The PDK used here is IHP SG13G2 with a modified .lib file: the timing, capacitance and power values were changed, while the .lef, .gds and wire RC files are unchanged. All results below are for the modified .lib, and differ from what the original PDK gives.

==> src/rtl/shift_reg_piso_tx_if.sv <==
// Handshake and serial-stream bundle for the PISO transmitter.
// master: the side that offers words and paces the shifting.
// slave : the transmitter itself.
interface shift_reg_piso_tx_if #(
    parameter int WIDTH = 4
);
    logic             load_valid;
    logic [WIDTH-1:0] load_data;
    logic             load_ready;
    logic             shift_en;
    logic             ser_out;
    logic             ser_valid;
    logic             ser_last;
    logic             busy;

    modport master (
        output load_valid, load_data, shift_en,
        input  load_ready, ser_out, ser_valid, ser_last, busy
    );

    modport slave (
        input  load_valid, load_data, shift_en,
        output load_ready, ser_out, ser_valid, ser_last, busy
    );
endinterface

==> src/rtl/shift_reg_piso_tx.sv <==
// Parallel-in serial-out transmitter.
// Accepts a WIDTH-bit word on a valid/ready handshake and presents it one
// bit per shift_en edge, with a per-bit valid and a last-bit marker.
// Optional feature macro: SHIFT_PARITY_EN appends an even-parity bit after
// the payload and moves ser_last onto it.
//
// state     | meaning
// ----------+-----------------------------------------------------------
// ST_IDLE   | waiting for a word, load_ready=1, serial outputs at rest
// ST_SHIFT  | presenting payload bit bit_cnt, advances on shift_en
// ST_PARITY | presenting the parity bit (SHIFT_PARITY_EN builds only)
module shift_reg_piso_tx #(
    parameter int WIDTH     = 4,
    parameter bit MSB_FIRST = 1'b1
) (
    input  logic                 clk,
    input  logic                 rst,
    shift_reg_piso_tx_if.slave   tx
);
    localparam int               CNT_W    = $clog2(WIDTH + 1);
    localparam logic [CNT_W-1:0] LAST_IDX = CNT_W'(WIDTH - 1);

    typedef enum logic [1:0] {
        ST_IDLE   = 2'd0,
        ST_SHIFT  = 2'd1,
        ST_PARITY = 2'd2
    } state_t;

    state_t           r_state;
    state_t           w_state_nxt;
    logic [WIDTH-1:0] r_shift;
    logic [WIDTH-1:0] w_shift_nxt;
    logic [WIDTH-1:0] w_shift_rot;
    logic [CNT_W-1:0] r_bit_cnt;
    logic [CNT_W-1:0] w_bit_cnt_nxt;
    logic             r_ser_out;
    logic             w_ser_out_nxt;
    logic             r_ser_valid;
    logic             w_ser_valid_nxt;
    logic             r_ser_last;
    logic             w_ser_last_nxt;
    logic             r_load_ready;
    logic             w_load_ready_nxt;
    logic [WIDTH-1:0] w_load_data;
    logic             w_load_head;
    logic             w_rot_head;

    assign w_load_data = tx.load_data;

    // The word is rotated rather than shifted so the full captured word
    // (and therefore its parity) survives until the end of the frame.
    always_comb begin
        if (MSB_FIRST) begin
            w_shift_rot = {r_shift[WIDTH-2:0], r_shift[WIDTH-1]};
        end else begin
            w_shift_rot = {r_shift[0], r_shift[WIDTH-1:1]};
        end
    end

    assign w_load_head = MSB_FIRST ? w_load_data[WIDTH-1] : w_load_data[0];
    assign w_rot_head  = MSB_FIRST ? w_shift_rot[WIDTH-1] : w_shift_rot[0];

    // State and output registers; rst aborts any frame in progress.
    always_ff @(posedge clk or posedge rst) begin
        if (rst) begin
            r_state      <= ST_IDLE;
            r_shift      <= '0;
            r_bit_cnt    <= '0;
            r_ser_out    <= 1'b0;
            r_ser_valid  <= 1'b0;
            r_ser_last   <= 1'b0;
            r_load_ready <= 1'b1;
        end else begin
            r_state      <= w_state_nxt;
            r_shift      <= w_shift_nxt;
            r_bit_cnt    <= w_bit_cnt_nxt;
            r_ser_out    <= w_ser_out_nxt;
            r_ser_valid  <= w_ser_valid_nxt;
            r_ser_last   <= w_ser_last_nxt;
            r_load_ready <= w_load_ready_nxt;
        end
    end

    // Next-state and next-output decode.
    always_comb begin
        w_state_nxt      = r_state;
        w_shift_nxt      = r_shift;
        w_bit_cnt_nxt    = r_bit_cnt;
        w_ser_out_nxt    = r_ser_out;
        w_ser_valid_nxt  = r_ser_valid;
        w_ser_last_nxt   = r_ser_last;
        w_load_ready_nxt = r_load_ready;

        case (r_state)
            ST_IDLE: begin
                w_ser_out_nxt    = 1'b0;
                w_ser_valid_nxt  = 1'b0;
                w_ser_last_nxt   = 1'b0;
                w_load_ready_nxt = 1'b1;
                if (tx.load_valid) begin
                    w_state_nxt      = ST_SHIFT;
                    w_shift_nxt      = w_load_data;
                    w_bit_cnt_nxt    = '0;
                    w_ser_out_nxt    = w_load_head;
                    w_ser_valid_nxt  = 1'b1;
                    w_ser_last_nxt   = 1'b0;
                    w_load_ready_nxt = 1'b0;
                end
            end

            ST_SHIFT: begin
                if (tx.shift_en) begin
                    w_bit_cnt_nxt = r_bit_cnt + CNT_W'(1);
                    if (r_bit_cnt == LAST_IDX) begin
`ifdef SHIFT_PARITY_EN
                        w_state_nxt    = ST_PARITY;
                        w_ser_out_nxt  = ^r_shift;
                        w_ser_last_nxt = 1'b1;
`else
                        w_state_nxt      = ST_IDLE;
                        w_ser_out_nxt    = 1'b0;
                        w_ser_valid_nxt  = 1'b0;
                        w_ser_last_nxt   = 1'b0;
                        w_load_ready_nxt = 1'b1;
`endif
                    end else begin
                        w_shift_nxt   = w_shift_rot;
                        w_ser_out_nxt = w_rot_head;
`ifdef SHIFT_PARITY_EN
                        w_ser_last_nxt = 1'b0;
`else
                        w_ser_last_nxt = ((r_bit_cnt + CNT_W'(1)) == LAST_IDX);
`endif
                    end
                end
            end

`ifdef SHIFT_PARITY_EN
            ST_PARITY: begin
                if (tx.shift_en) begin
                    w_state_nxt      = ST_IDLE;
                    w_ser_out_nxt    = 1'b0;
                    w_ser_valid_nxt  = 1'b0;
                    w_ser_last_nxt   = 1'b0;
                    w_load_ready_nxt = 1'b1;
                end
            end
`endif

            default: begin
                w_state_nxt      = ST_IDLE;
                w_ser_out_nxt    = 1'b0;
                w_ser_valid_nxt  = 1'b0;
                w_ser_last_nxt   = 1'b0;
                w_load_ready_nxt = 1'b1;
            end
        endcase
    end

    assign tx.load_ready = r_load_ready;
    assign tx.ser_out    = r_ser_out;
    assign tx.ser_valid  = r_ser_valid;
    assign tx.ser_last   = r_ser_last;
    assign tx.busy       = r_ser_valid;

endmodule

==> src/flat_wrapper.sv <==
// flat-port wrapper written by rule: the top's interface ports become plain ports
module shift_reg_piso_tx_flat 
#(
    parameter int WIDTH     = 4,
    parameter bit MSB_FIRST = 1'b1
)
  (clk, rst, tx_load_valid, tx_load_data, tx_shift_en, tx_load_ready, tx_ser_out, tx_ser_valid, tx_ser_last, tx_busy);
  shift_reg_piso_tx_if #(.WIDTH(WIDTH)) tx_i ();
  input  logic clk;
  input  logic rst;
  input wire logic [$bits(tx_i.load_valid)-1:0] tx_load_valid;
  input wire logic [$bits(tx_i.load_data)-1:0] tx_load_data;
  input wire logic [$bits(tx_i.shift_en)-1:0] tx_shift_en;
  output wire logic [$bits(tx_i.load_ready)-1:0] tx_load_ready;
  output wire logic [$bits(tx_i.ser_out)-1:0] tx_ser_out;
  output wire logic [$bits(tx_i.ser_valid)-1:0] tx_ser_valid;
  output wire logic [$bits(tx_i.ser_last)-1:0] tx_ser_last;
  output wire logic [$bits(tx_i.busy)-1:0] tx_busy;
  assign tx_i.load_valid = tx_load_valid;
  assign tx_i.load_data = tx_load_data;
  assign tx_i.shift_en = tx_shift_en;
  assign tx_load_ready = tx_i.load_ready;
  assign tx_ser_out = tx_i.ser_out;
  assign tx_ser_valid = tx_i.ser_valid;
  assign tx_ser_last = tx_i.ser_last;
  assign tx_busy = tx_i.busy;
  shift_reg_piso_tx #(.WIDTH(WIDTH), .MSB_FIRST(MSB_FIRST)) u_core (.clk(clk), .rst(rst), .tx(tx_i));
endmodule
==> config.mk <==
export PLATFORM = ihp-sg13g2
export DESIGN_NAME = shift_reg_piso_tx_flat
export DESIGN_NICKNAME = d
export VERILOG_FILES = /design/src/rtl/shift_reg_piso_tx_if.sv /design/src/rtl/shift_reg_piso_tx.sv /design/src/flat_wrapper.sv
export SDC_FILE = /design/constraint.sdc
export NUM_CORES = 1
export LEC_CHECK = 0
export BUFFER_PORTS_ARGS = -buffer_cell sg13g2_buf_2
export CAP_MARGIN = 20
export CELL_PAD_IN_SITES_DETAIL_PLACEMENT = 1
export CELL_PAD_IN_SITES_GLOBAL_PLACEMENT = 1
export CORE_AREA = 20 20 83 86
export DETAILED_ROUTE_END_ITERATION = 8
export DIE_AREA = 0 0 103 106
export GPL_TIMING_DRIVEN = 0
export LIB_FILES = /design/modified/sg13g2_stdcell_typ_1p20V_25C.lib
export PLACE_DENSITY = 0.53
export SYNTH_ARGS = -nofsm -noshare
export SYNTH_HDL_FRONTEND = slang
export SYNTH_SLANG_ARGS = --single-unit
==> constraint.sdc <==
create_clock -name clk -period 0.8 [get_ports clk]
set_clock_uncertainty 0.05 [all_clocks]
set_input_delay 0.16 -clock clk [delete_from_list [all_inputs] [get_ports clk]]
set_output_delay 0.16 -clock clk [all_outputs]
set_load 0.005 [all_outputs]
==> ihp-sg13g2_excerpts/config.mk <==
# Some lines of ihp-sg13g2/config.mk
# The design's config.mk overrides what is set with ?=.
export DONT_USE_CELLS += \
sg13g2_lgcp_1 \
sg13g2_sighold \
sg13g2_slgcp_1 \
sg13g2_dfrbp_2
export CORE_MARGIN ?= 17.5
export PLACE_DENSITY ?= 0.65
export MIN_ROUTING_LAYER    ?= Metal2
export MAX_ROUTING_LAYER    ?= Metal5
==> ihp-sg13g2_excerpts/tech.lef <==
# Some lines of ihp-sg13g2/lef/sg13g2_tech.lef
LAYER Metal1
  TYPE ROUTING ;
  DIRECTION HORIZONTAL ;
  PITCH 0.42 ;
  WIDTH 0.16 ;
END Metal1
LAYER Metal2
  TYPE ROUTING ;
  DIRECTION VERTICAL ;
  PITCH 0.48 ;
  WIDTH 0.20 ;
END Metal2
LAYER Metal3
  TYPE ROUTING ;
  DIRECTION HORIZONTAL ;
  PITCH 0.42 ;
  WIDTH 0.20 ;
END Metal3
LAYER Metal4
  TYPE ROUTING ;
  DIRECTION VERTICAL ;
  PITCH 0.48 ;
  WIDTH 0.20 ;
END Metal4
LAYER Metal5
  TYPE ROUTING ;
  DIRECTION HORIZONTAL ;
  PITCH 0.42 ;
  WIDTH 0.20 ;
END Metal5
# Some lines of ihp-sg13g2/lef/sg13g2_stdcell.lef
SITE CoreSite
  CLASS CORE ;
  SIZE 0.48 BY 3.78 ;
END CoreSite
==> ihp-sg13g2_excerpts/setRC.tcl <==
# Some lines of ihp-sg13g2/setRC.tcl
# Resistance in kohm and capacitance in pF, per um of wire. Final timing uses extracted values instead.
set_layer_rc -layer Metal2 -resistance 2.53519E-03 -capacitance 1.69121E-04
set_layer_rc -layer Metal3 -resistance 1.54329E-03 -capacitance 1.82832E-04
set_layer_rc -layer Metal4 -resistance 6.31424E-04 -capacitance 1.66454E-04
set_layer_rc -layer Metal5 -resistance 6.84051E-04 -capacitance 8.57431E-05
set_wire_rc -signal -resistance 2.07259E-03 -capacitance 1.73072E-04
set_wire_rc -clock -resistance 2.48603E-03 -capacitance 1.44812E-04
==> ihp-sg13g2_excerpts/modified/cells.lib <==
/* modified .lib: these are not the original PDK's values */
/* Excerpt of the modified library that the flow read. It holds, for a selection of cell families,
   the type with the most instances after synthesis of run 1. It also covers part of the worst setup
   path after layout of run 1. Delay tables are given for some arcs of that path, cut to the rows
   and columns near its slews and loads. Of an arc's conditions, only those that set its delay on
   the path are kept. The other tables are samples, cut to their first index points. Everything else
   is left out. */
/* /design/modified/sg13g2_stdcell_typ_1p20V_25C.lib (modified) */
library (sg13g2_stdcell_typ_1p20V_25C) {
  delay_model : table_lookup;
  capacitive_load_unit (1,pf);
  leakage_power_unit : "1pW";
  time_unit : "1ns";
  voltage_unit : "1V";
  input_threshold_pct_fall : 50;
  input_threshold_pct_rise : 50;
  nom_voltage : 1.2;
  output_threshold_pct_fall : 50;
  output_threshold_pct_rise : 50;
  slew_lower_threshold_pct_fall : 20;
  slew_lower_threshold_pct_rise : 20;
  slew_upper_threshold_pct_fall : 80;
  slew_upper_threshold_pct_rise : 80;
  power_lut_template (POWER_7x7ds1) {
    variable_1 : input_transition_time;
    variable_2 : total_output_net_capacitance;
  }
  lu_table_template (TIMING_DELAY_7x7ds1) {
    variable_1 : input_net_transition;
    variable_2 : total_output_net_capacitance;
  }
  power_lut_template (passive_POWER_7x1ds1) {
    variable_1 : input_transition_time;
  }
  cell (sg13g2_a22oi_1) {
    area : 10.8486;
    cell_leakage_power : 106.926;
    pin (Y) {
      direction : "output";
      function : "!((A1*A2)+(B1*B2))";
      timing () {
        related_pin : "A1";
        timing_sense : negative_unate;
        timing_type : combinational;
        cell_rise (TIMING_DELAY_7x7ds1) {
          index_1 ("0.0186, 0.0966, 0.174");
          index_2 ("0.001, 0.0234");
          values ( \
            "0.039475, 0.135452", \
            "0.0598804, 0.159765", \
            "0.0720149, 0.180003" \
          );
        }
      }
    }
    pin (A1) {
      direction : "input";
      capacitance : 0.00313465;
    }
    pin (A2) {
      direction : "input";
      capacitance : 0.00312665;
    }
    pin (B1) {
      direction : "input";
      capacitance : 0.00306825;
    }
    pin (B2) {
      direction : "input";
      capacitance : 0.00304554;
    }
  }
  cell (sg13g2_and2_1) {
    area : 9.072;
    cell_leakage_power : 158.251;
    pin (X) {
      direction : "output";
      function : "(A*B)";
      timing () {
        related_pin : "A";
        timing_sense : positive_unate;
        timing_type : combinational;
        cell_rise (TIMING_DELAY_7x7ds1) {
          index_1 ("0.0186, 0.0966, 0.174");
          index_2 ("0.001, 0.0234");
          values ( \
            "0.0464082, 0.0945574", \
            "0.068941, 0.117772", \
            "0.0837277, 0.133136" \
          );
        }
      }
    }
    pin (A) {
      direction : "input";
      capacitance : 0.00231373;
    }
    pin (B) {
      direction : "input";
      capacitance : 0.00230787;
    }
  }
  cell (sg13g2_buf_1) {
    area : 7.2576;
    cell_leakage_power : 167.682;
    pin (X) {
      direction : "output";
      function : "A";
      timing () {
        related_pin : "A";
        timing_sense : positive_unate;
        timing_type : combinational;
        cell_rise (TIMING_DELAY_7x7ds1) {
          index_1 ("0.0186, 0.0966");
          index_2 ("0.001, 0.0234, 0.039, 0.0648, 0.108");
          values ( \
            "0.0357846, 0.0830268, 0.114402, 0.16619, 0.252698", \
            "0.0597415, 0.107444, 0.13887, 0.190577, 0.277217" \
          );
        }
      }
    }
    pin (A) {
      direction : "input";
      capacitance : 0.00192388;
    }
  }
  cell (sg13g2_dfrbpq_1) {
    area : 48.9888;
    cell_leakage_power : 735.143;
    pin (Q) {
      direction : "output";
      function : "IQ";
      timing () {
        related_pin : "CLK";
        timing_sense : non_unate;
        timing_type : rising_edge;
        cell_rise (TIMING_DELAY_7x7ds1) {
          index_1 ("0.0186, 0.0966");
          index_2 ("0.001, 0.0234");
          values ( \
            "0.112545, 0.15952", \
            "0.139596, 0.186985" \
          );
        }
      }
    }
    pin (CLK) {
      direction : "input";
      capacitance : 0.00235423;
      internal_power () {
        rise_power (passive_POWER_7x1ds1) {
          index_1 ("0.0186, 0.0966, 0.174");
          values ( \
            "0.00994212, 0.00959445, 0.00961821" \
          );
        }
      }
    }
    pin (D) {
      direction : "input";
      capacitance : 0.00120668;
    }
    pin (RESET_B) {
      direction : "input";
      capacitance : 0.00432366;
    }
    ff (IQ,IQN) {
      clear : "RESET_B'";
      clocked_on : "CLK";
      next_state : "D";
    }
  }
  cell (sg13g2_inv_1) {
    area : 5.4432;
    cell_leakage_power : 53.5527;
    pin (Y) {
      direction : "output";
      function : "!(A)";
      timing () {
        related_pin : "A";
        timing_sense : negative_unate;
        timing_type : combinational;
        cell_rise (TIMING_DELAY_7x7ds1) {
          index_1 ("0.0186, 0.0966, 0.174");
          index_2 ("0.001, 0.0234, 0.039");
          values ( \
            "0.0135727, 0.056032, 0.0845704", \
            "0.02629, 0.0840701, 0.113746", \
            "0.0326431, 0.10628, 0.139416" \
          );
        }
      }
      internal_power () {
        related_pin : "A";
        rise_power (POWER_7x7ds1) {
          index_1 ("0.0186, 0.0966, 0.174");
          index_2 ("0.001, 0.0234");
          values ( \
            "0.00138172, 0.0017768", \
            "0.00138131, 0.00155687", \
            "0.00154827, 0.00150619" \
          );
        }
      }
    }
    pin (A) {
      direction : "input";
      capacitance : 0.00306817;
    }
  }
  cell (sg13g2_mux2_1) {
    area : 18.144;
    cell_leakage_power : 293.143;
    pin (X) {
      direction : "output";
      function : "(!S*A0)+(S*A1)";
      timing () {
        related_pin : "A0";
        timing_sense : positive_unate;
        timing_type : combinational;
        cell_fall (TIMING_DELAY_7x7ds1) {
          index_1 ("0.0186, 0.0966");
          index_2 ("0.001, 0.0234, 0.039");
          values ( \
            "0.0670579, 0.118415, 0.144274", \
            "0.0888603, 0.14097, 0.166958" \
          );
        }
      }
      timing () {
        related_pin : "S";
        timing_sense : negative_unate;
        timing_type : combinational;
        when : "(A0 * !A1)";
        cell_fall (TIMING_DELAY_7x7ds1) {
          index_1 ("0.0186, 0.0966, 0.174, 0.3294");
          index_2 ("0.001, 0.0234");
          values ( \
            "0.0956388, 0.141232", \
            "0.118674, 0.164218", \
            "0.133354, 0.178816", \
            "0.15441, 0.199936" \
          );
        }
      }
      internal_power () {
        related_pin : "S";
        rise_power (POWER_7x7ds1) {
          index_1 ("0.0186, 0.0966, 0.174");
          index_2 ("0.001, 0.0234");
          values ( \
            "0.00807833, 0.00841706", \
            "0.00799703, 0.00831859", \
            "0.00796926, 0.00822781" \
          );
        }
      }
    }
    pin (A0) {
      direction : "input";
      capacitance : 0.00241908;
    }
    pin (A1) {
      direction : "input";
      capacitance : 0.00250961;
    }
    pin (S) {
      direction : "input";
      capacitance : 0.00439377;
    }
  }
  cell (sg13g2_nand4_1) {
    area : 10.8864;
    cell_leakage_power : 108.97;
    pin (Y) {
      direction : "output";
      function : "!(A*B*C*D)";
      timing () {
        related_pin : "A";
        timing_sense : negative_unate;
        timing_type : combinational;
        cell_rise (TIMING_DELAY_7x7ds1) {
          index_1 ("0.0186, 0.0966");
          index_2 ("0.001, 0.0234, 0.039");
          values ( \
            "0.0188055, 0.0626192, 0.0924524", \
            "0.0362425, 0.0924586, 0.123193" \
          );
        }
      }
    }
    pin (A) {
      direction : "input";
      capacitance : 0.00330168;
    }
    pin (B) {
      direction : "input";
      capacitance : 0.00346189;
    }
    pin (C) {
      direction : "input";
      capacitance : 0.00348343;
    }
    pin (D) {
      direction : "input";
      capacitance : 0.00344924;
    }
  }
  cell (sg13g2_nor2_1) {
    area : 7.2576;
    cell_leakage_power : 67.168;
    pin (Y) {
      direction : "output";
      function : "!(A+B)";
      timing () {
        related_pin : "A";
        timing_sense : negative_unate;
        timing_type : combinational;
        cell_rise (TIMING_DELAY_7x7ds1) {
          index_1 ("0.0186, 0.0966, 0.174");
          index_2 ("0.001, 0.0234");
          values ( \
            "0.0213934, 0.0881877", \
            "0.0334614, 0.10406", \
            "0.0400187, 0.11791" \
          );
        }
      }
    }
    pin (A) {
      direction : "input";
      capacitance : 0.0026758;
    }
    pin (B) {
      direction : "input";
      capacitance : 0.00256877;
    }
  }
  cell (sg13g2_o21ai_1) {
    area : 9.072;
    cell_leakage_power : 139.304;
    pin (Y) {
      direction : "output";
      function : "!((A1+A2)*B1)";
      timing () {
        related_pin : "A1";
        timing_sense : negative_unate;
        timing_type : combinational;
        cell_rise (TIMING_DELAY_7x7ds1) {
          index_1 ("0.0186, 0.0966");
          index_2 ("0.001, 0.0234");
          values ( \
            "0.0634994, 0.212446", \
            "0.0905809, 0.24323" \
          );
        }
      }
    }
    pin (A1) {
      direction : "input";
      capacitance : 0.00286582;
    }
    pin (A2) {
      direction : "input";
      capacitance : 0.00283951;
    }
    pin (B1) {
      direction : "input";
      capacitance : 0.00272819;
    }
  }
  cell (sg13g2_or2_1) {
    area : 9.072;
    cell_leakage_power : 111.448;
    pin (X) {
      direction : "output";
      function : "(A+B)";
      timing () {
        related_pin : "A";
        timing_sense : positive_unate;
        timing_type : combinational;
        cell_rise (TIMING_DELAY_7x7ds1) {
          index_1 ("0.0186, 0.0966, 0.174");
          index_2 ("0.001, 0.0234");
          values ( \
            "0.0512937, 0.11133", \
            "0.0851127, 0.145625", \
            "0.106922, 0.168226" \
          );
        }
      }
    }
    pin (A) {
      direction : "input";
      capacitance : 0.00202437;
    }
    pin (B) {
      direction : "input";
      capacitance : 0.00188364;
    }
  }
  cell (sg13g2_xnor2_1) {
    area : 14.5152;
    cell_leakage_power : 202.558;
    pin (Y) {
      direction : "output";
      function : "!(A^B)";
      timing () {
        related_pin : "A";
        timing_sense : non_unate;
        timing_type : combinational;
        cell_rise (TIMING_DELAY_7x7ds1) {
          index_1 ("0.0186, 0.0966");
          index_2 ("0.001, 0.0234, 0.039");
          values ( \
            "0.0266541, 0.0913434, 0.13541", \
            "0.0401495, 0.107106, 0.151351" \
          );
        }
      }
    }
    pin (A) {
      direction : "input";
      capacitance : 0.00455365;
    }
    pin (B) {
      direction : "input";
      capacitance : 0.00412153;
    }
  }
}
(results with the modified .lib)
# Use of the excerpt's cells after synthesis of run 1
[synth_cell_usage]
columns = ["cell_type", "count", "total_area_um2"]
rows = [
  ["dfrbpq_1", 12, 587.9],
  ["inv_1", 9, 49.0],
  ["mux2_1", 8, 145.2],
  ["a22oi_1", 4, 43.4],
  ["o21ai_1", 4, 36.3],
  ["nor2_1", 3, 21.8],
  ["nand4_1", 2, 21.8],
  ["buf_1", 2, 14.5],
  ["xnor2_1", 1, 14.5],
  ["and2_1", 1, 9.1],
  ["or2_1", 1, 9.1],
  ["other types (7)", 13, 132.5],
  ["all cells", 60, 1084.9],
]

# Slew, load and delay along the final worst setup path of run 1
# Extracted parasitics: loads include the wires, and delays are computed at the effective capacitance, not at the whole load.
[layout_path_start]
path_type = "reg-to-reg"
launch_clock_arrival_ns = 0.1191
[layout_arcs]
columns = ["cell_type", "pins", "edge_in_out", "input_wire_delay_ns", "in_slew_ns", "fanout", "load_cap_pF", "arc_delay_ns", "out_arrival_ns"]
rows = [
  ["dfrbpq_1", "CLK->Q", "rise->rise", 0.0000, 0.0511, 5, 0.0199, 0.1634, 0.2825],
  ["buf_1", "A->X", "rise->rise", 0.0003, 0.0636, 3, 0.0158, 0.0808, 0.3637],
  ["buf_1", "A->X", "rise->rise", 0.0001, 0.0523, 8, 0.0453, 0.1373, 0.5010],
  ["mux2_1", "S->X", "rise->fall", 0.0003, 0.1362, 1, 0.0047, 0.1338, 0.6351],
  ["mux2_1", "A0->X", "fall->fall", 0.0000, 0.0272, 1, 0.0042, 0.0768, 0.7119],
]
[layout_capture]
arrival_time_ns = 0.7119
required_time_ns = 0.7863
slack_ns = 0.0744

(results with the modified .lib)
==> results.txt, run 1 <==
Final Hold Fails: 0
Inst Count DP: 74
CP Data Required Time: 0.79 ns
Hold Crit Class: in2reg
Final Power: 1950 uW
Max Cap Viol: 0
Vias in the first global route: 503
Syn_nets: 68
Largest net degree at the start of global routing: 9
Hold Startpoint: tx_load_data[3]
Sequential fraction of the synthesis area: 54.2%
Initial antenna violation count: 0
CTS H-tree depth: 1
Cts bufs inserted: 3
Fill count: 281
Reg2Reg Launch Point: u_core.r_state[0]$_DFFE_PP0P_
Layout net count: 87
Grt total ovfl: 0
Vias: 440
CTS max path bufs: 2
Fin crit share: 90.7%
First-pass GRT wire length: 3280 um
Mux cell area share after synthesis: 13.4%
Tot GR Track Use: 2.86%
Reg area: 588 um2
DRT iter0 DRCs: 42
Drt total wl: 2040 um
Yosys reg bits: 12
# port buffers: 11
Max-fanout violation count: 0
Non-filler instance count after layout: 77
Worst-skew pair later-pin latency: 0.12 ns
Final setup TNS: 0 ns
Residual DRC count: 0
Worst Setup Path Type: reg2reg
N_diodes: 0
Unrepaired setup endpoints after global routing: false
Routed vias/inst: 5.71
Clock slew at the register clock pins of the worst setup and hold paths: 0.05 ns
Max_slew headroom: 92.9%
Worst-Margin Slew: 0.177 ns
Warnings, synthesis: 1
CTS root buf: buf_2
Share of layout cells above drive strength 1: 20.8%
Layout area overhead: 13.7%
Endpoints failing setup: 0
Core area: 0.00377 mm2
# rows: 16
DP Wirelength: 1550 um
Commonest non-fill, non-tap cell in the layout: buf_2
Mapped cell area: 0.00109 mm2
Most frequent cells in the layout: buf_2 (15), dfrbpq_1 (12), inv_1 (9), mux2_1 (8), buf_1 (5)
Syn_area_per_cell: 18.1 um2
Critical Path Source: u_core.r_state[0]$_DFFE_PP0P_
Global placement routability congestion: 0.462
Worst vdd ir: 0.00334 V
Gate Count Post-Synth: 60
Xor-xnor portion of the synthesized cell area: 1.34%
Die H: 106 um
Fmax: 1380 MHz
CTS tree: done
Die width: 103 um
CP Max Fanout: 8
CP Launch Type: flip-flop
Number of well taps: 0
Compound-Gate Fraction of Synth Area: 10.7%
Cell Pwr Density: 1580 mW/mm2
Netlist cell types: 18
Largest family of logic cells by synthesized area: multiplexers
CP arrival: 0.71 ns
Static Leak: 0.175 uW
Die Area: 0.0109 mm2
# hold bufs at CTS: 0
CTS Sinks: 12
Area occupied by multi-input gates: 401 um2
Final slew viol count: 0
WL/cell: 26.5 um
Simple-gate share of the synthesized area: 11.5%
Outcome: finished clean
Fin crit period: 0.726 ns
Initial Util: 28.7%
DRT Pass-1 Iters: 2
Crit. End Element: flip-flop
Post-cts sizing count: 0
Postcts setup bufs: 0
Boundary pin count: 13
Routed Antenna Nets: 0
==> area by class of cell <==
type,instances,area share (%)
multi-input cells,35,32.5
clock buffers,3,2.21
plain buffers,4,3.82
repair buffers,14,9.85
inverters,9,3.97
flip-flops and latches,12,47.6
==> flip-flops by register name, indices dropped and copies added, names as in the netlist <==
name / count
u_core.r_shift: 4
u_core.r_state: 1
u_core.tx.load_ready: 1
u_core.tx.ser_last: 1
u_core.tx.ser_out: 1
u_core.tx.busy: 1
u_core.r_bit_cnt: 3
==> report_power, final <==
group | internal (uW) | switching (uW)
logic | 326 | 276
registers | 1070 | 102
clock network | 55.8 | 120
total | 1450 | 498
==> cells in the mapped netlist <==
master,number,area [um2]
buf_1,2,14.5
nand3b_1,1,12.7
or2_1,1,9.07
mux2_1,8,145
nand4_1,2,21.8
nor2b_1,2,18.1
buf_8,1,23.6
nand2_1,2,14.5
nor2_1,3,21.8
inv_1,9,49.0
a22oi_1,4,43.4
nand3_1,2,18.1
xnor2_1,1,14.5
a21oi_1,4,36.3
buf_2,1,9.07
dfrbpq_1,12,588
o21ai_1,4,36.3
and2_1,1,9.07
==> metrics by stage <==
step | hold WS (ns) | utilization (%) | cell area [um2] | setup WS (ns)
detailed placement | 0.151 | 32.0 | 1210 | 0.0677
global route | 0.133 | 32.7 | 1230 | 0.0319
CTS | 0.126 | 32.7 | 1230 | 0.0795
floorplan | 0.144 | - | 1090 | 0.159
global placement | 0.145 | 31.4 | 1180 | 0.0812
finish | 0.124 | 32.7 | 1230 | 0.0744
==> per-layer routing <==
metal | wire length, um | track usage, % | part of all wire, % | vias up
Metal5 | 0 | 0 | 0 | -
Metal4 | 0 | 0 | 0 | 0
Metal3 | 812 | 3.88 | 40 | 0
Metal2 | 1230 | 8.23 | 60 | 195
Metal1 | - | - | - | 245
==> cells by family (layout without fill, tap and decap cells) <==
| group | count (synthesis) | count (layout) |
|---|---|---|
| multiplexers | 8 | 8 |
| XOR/XNOR | 1 | 1 |
| flip-flops | 12 | 12 |
| buffers and inverters | 13 | 30 |
| AO/OA/AOI/OAI | 12 | 12 |
| AND/OR/NAND/NOR | 14 | 14 |
==> worst max-delay path, cell delays in order, from the launching register on <==
cell and delay (ns):
dfrbpq_1 0.16, buf_1 0.08, buf_1 0.14, mux2_1 0.13, mux2_1 0.08
==> final timing paths <==
path | endpoint | depth (start not counted) | slack [ns]
min in group asynchronous | u_core.r_state[0]$_DFFE_PP0P_ | 3 | 0.23
max in group asynchronous | u_core.r_shift[1]$_DFFE_PP0P_ | 3 | 0.39
setup / recovery | u_core.r_shift[3]$_DFFE_PP0P_ | 4 | 0.07
hold reg to reg | u_core.tx.load_ready$_DFFE_PP1P_ | 2 | 0.16
setup reg to reg | u_core.r_shift[3]$_DFFE_PP0P_ | 4 | 0.07
hold / removal | u_core.tx.ser_out$_DFFE_PP0P_ | 3 | 0.12
No activity file was read; power rests on OpenSTA's default activity.
==> run 2, diff against run 1 <==
--- a/config.mk
+++ b/config.mk
@@ -14,7 +14,7 @@
 export DIE_AREA = 0 0 103 106
 export GPL_TIMING_DRIVEN = 0
 export LIB_FILES = /design/modified/sg13g2_stdcell_typ_1p20V_25C.lib
-export PLACE_DENSITY = 0.53
+export PLACE_DENSITY = 0.51
 export SYNTH_ARGS = -nofsm -noshare
 export SYNTH_HDL_FRONTEND = slang
 export SYNTH_SLANG_ARGS = --single-unit
==> constraint.sdc (replaced) <==
create_clock -name clk -period 0.9 [get_ports clk]
set_clock_uncertainty 0.05 [all_clocks]
set_input_delay 0.18 -clock clk [delete_from_list [all_inputs] [get_ports clk]]
set_output_delay 0.18 -clock clk [all_outputs]
set_load 0.005 [all_outputs]
(results with the modified .lib)
==> results.txt, run 2 (synthesized netlist as in run 1, its figures left out) <==
Outcome: finished clean
DRT Pass-1 Iters: 2
Residual DRC count: 0
Most frequent cells in the layout: buf_2 (15), dfrbpq_1 (12), inv_1 (9), mux2_1 (8), buf_1 (5)
CP peak stage delay: 0.16 ns
Worst-skew pair later-pin latency: 0.12 ns
CP Max Fanout: 8
Reg with most FFs: u_core.r_shift
Fmax: 1420 MHz
Die width: 103 um
Fin crit period: 0.707 ns
N_diodes: 0
DP Area: 0.00121 mm2
Unrepaired setup endpoints after global routing: false
Power share of the combinational group: 30.9%
# port buffers: 11
Internal power: 1290 uW
Vias: 456
Final setup TNS: 0 ns
# rows: 16
Layout net count: 87
Vias in the first global route: 507
CP arrival: 0.69 ns
Worst vdd ir: 0.00445 V
Routed vias/inst: 5.92
DP Wirelength: 1620 um
Core area: 0.00377 mm2
Worst-Margin Slew: 0.180 ns
Postcts setup bufs: 0
Cts bufs inserted: 3
DRT iter0 DRCs: 22
Cell Pwr Density: 1400 mW/mm2
Routed Metal2 length: 1080 um
Static Leak: 0.173 uW
CTS tree: done
CP Launch Type: flip-flop
Endpoints failing setup: 0
Largest net degree at the start of global routing: 9
Wire length on Metal4: 34 um
CTS max path bufs: 2
Cells along the critical path: buf_1 -> buf_1 -> mux2_1 -> mux2_1
Die H: 106 um
Crit. End Element: flip-flop
First-pass GRT wire length: 3280 um
Switch share: 25.2%
Clock group share of total power: 8.9%
Worst path slowest cell: dfrbpq_1
Metal3 wire length: 949 um
Global placement routability congestion: 0.469
# hold bufs at CTS: 0
Boundary pin count: 13
Worst Setup Path Type: reg2reg
Final Hold Fails: 0
Final instance area: 0.00123 mm2
Fin crit share: 78.5%
WL/cell: 26.8 um
Sequential share of power: 60.2%
CTS root buf: buf_2
Number of well taps: 0
Clock slew at the register clock pins of the worst setup and hold paths: 0.05 ns
Largest regs: u_core.r_shift x4, u_core.r_bit_cnt x3
Max_slew headroom: 92.8%
Drt total wl: 2070 um
CP Data Required Time: 0.89 ns
Tot GR Track Use: 2.88%
Die Area: 0.0109 mm2
Largest register FFs: 4
Initial Util: 28.7%
CTS Sinks: 12
Max Cap Viol: 0
Final slew viol count: 0
Post-cts sizing count: 0
CTS H-tree depth: 1
Share of layout cells above drive strength 1: 20.8%
Initial antenna violation count: 0
Grt total ovfl: 0
Max-fanout violation count: 0
Routed Antenna Nets: 0
Switch Pwr: 436 uW
Hold Crit Class: in2reg
Layout area overhead: 13.7%
Commonest non-fill, non-tap cell in the layout: buf_2
## run 2: cell counts in the layout (fill, tap and decap cells not counted)
No cell type changed its count.
## run 2: final timing paths
check / from / endpoint / slack (ns) / cells after the start
setup reg to reg: u_core.r_state[0]$_DFFE_PP0P_ / u_core.r_shift[3]$_DFFE_PP0P_ / 0.19 / 4
hold / removal: tx_load_data[3] / u_core.tx.ser_out$_DFFE_PP0P_ / 0.15 / 3
hold reg to reg: u_core.tx.busy$_DFFE_PP0P_ / u_core.tx.busy$_DFFE_PP0P_ / 0.16 / 2
setup / recovery: u_core.r_state[0]$_DFFE_PP0P_ / u_core.r_shift[3]$_DFFE_PP0P_ / 0.19 / 4
min in group asynchronous: rst / u_core.r_shift[3]$_DFFE_PP0P_ / 0.25 / 3
max in group asynchronous: rst / u_core.tx.ser_out$_DFFE_PP0P_ / 0.46 / 3
## run 2: metal layers
| metal | GRT usage [%] | vias up | share of wire, % |
|---|---|---|---|
| Metal5 | 0 | - | 0 |
| Metal4 | 0 | 0 | 1.6 |
| Metal3 | 4.94 | 4 | 46 |
| Metal2 | 6.85 | 207 | 52 |
| Metal1 | - | 245 | - |
## run 2: worst max-delay path: cells and delay by family (launching register included)
| kind | cells | cell delay [ns] |
|---|---|---|
| mux | 2 | 0.21 |
| buf+inv | 2 | 0.21 |
| flops | 1 | 0.16 |
## run 2: area by class of cell
| type | count | area, um2 |
|---|---|---|
| Fill cell | 282 | 2540 |
| Sequential cell | 12 | 588 |
| Multi-Input combinational cell | 35 | 401 |
| Timing Repair Buffer | 14 | 122 |
| Inverter | 9 | 49.0 |
| Buffer | 4 | 47.2 |
| Clock buffer | 3 | 27.2 |
## run 2: per-stage QoR
stage          setup slack, ns  total power (uW)  util, %  cells  hold WS (ns)
3_3_place_gp             0.157              1570     31.4     71         0.145
2_1_floorplan            0.239              1420        -     60         0.144
6_report                 0.193              1730     32.7     77         0.152
4_1_cts                  0.178              1760     32.7     77         0.146
5_1_grt                  0.131              1850     32.7     77         0.157
3_5_place_dp             0.160              1600     32.0     74         0.150
## run 2: power by group through the flow
stage                     Clock [uW]  Sequential (uW)  Combinational, uW
after floorplan                    0             1030                390
after global placement             0             1050                527
after detailed placement           0             1060                542
after CTS                        164             1050                549
after global routing             179             1060                604
final                            154             1040                534
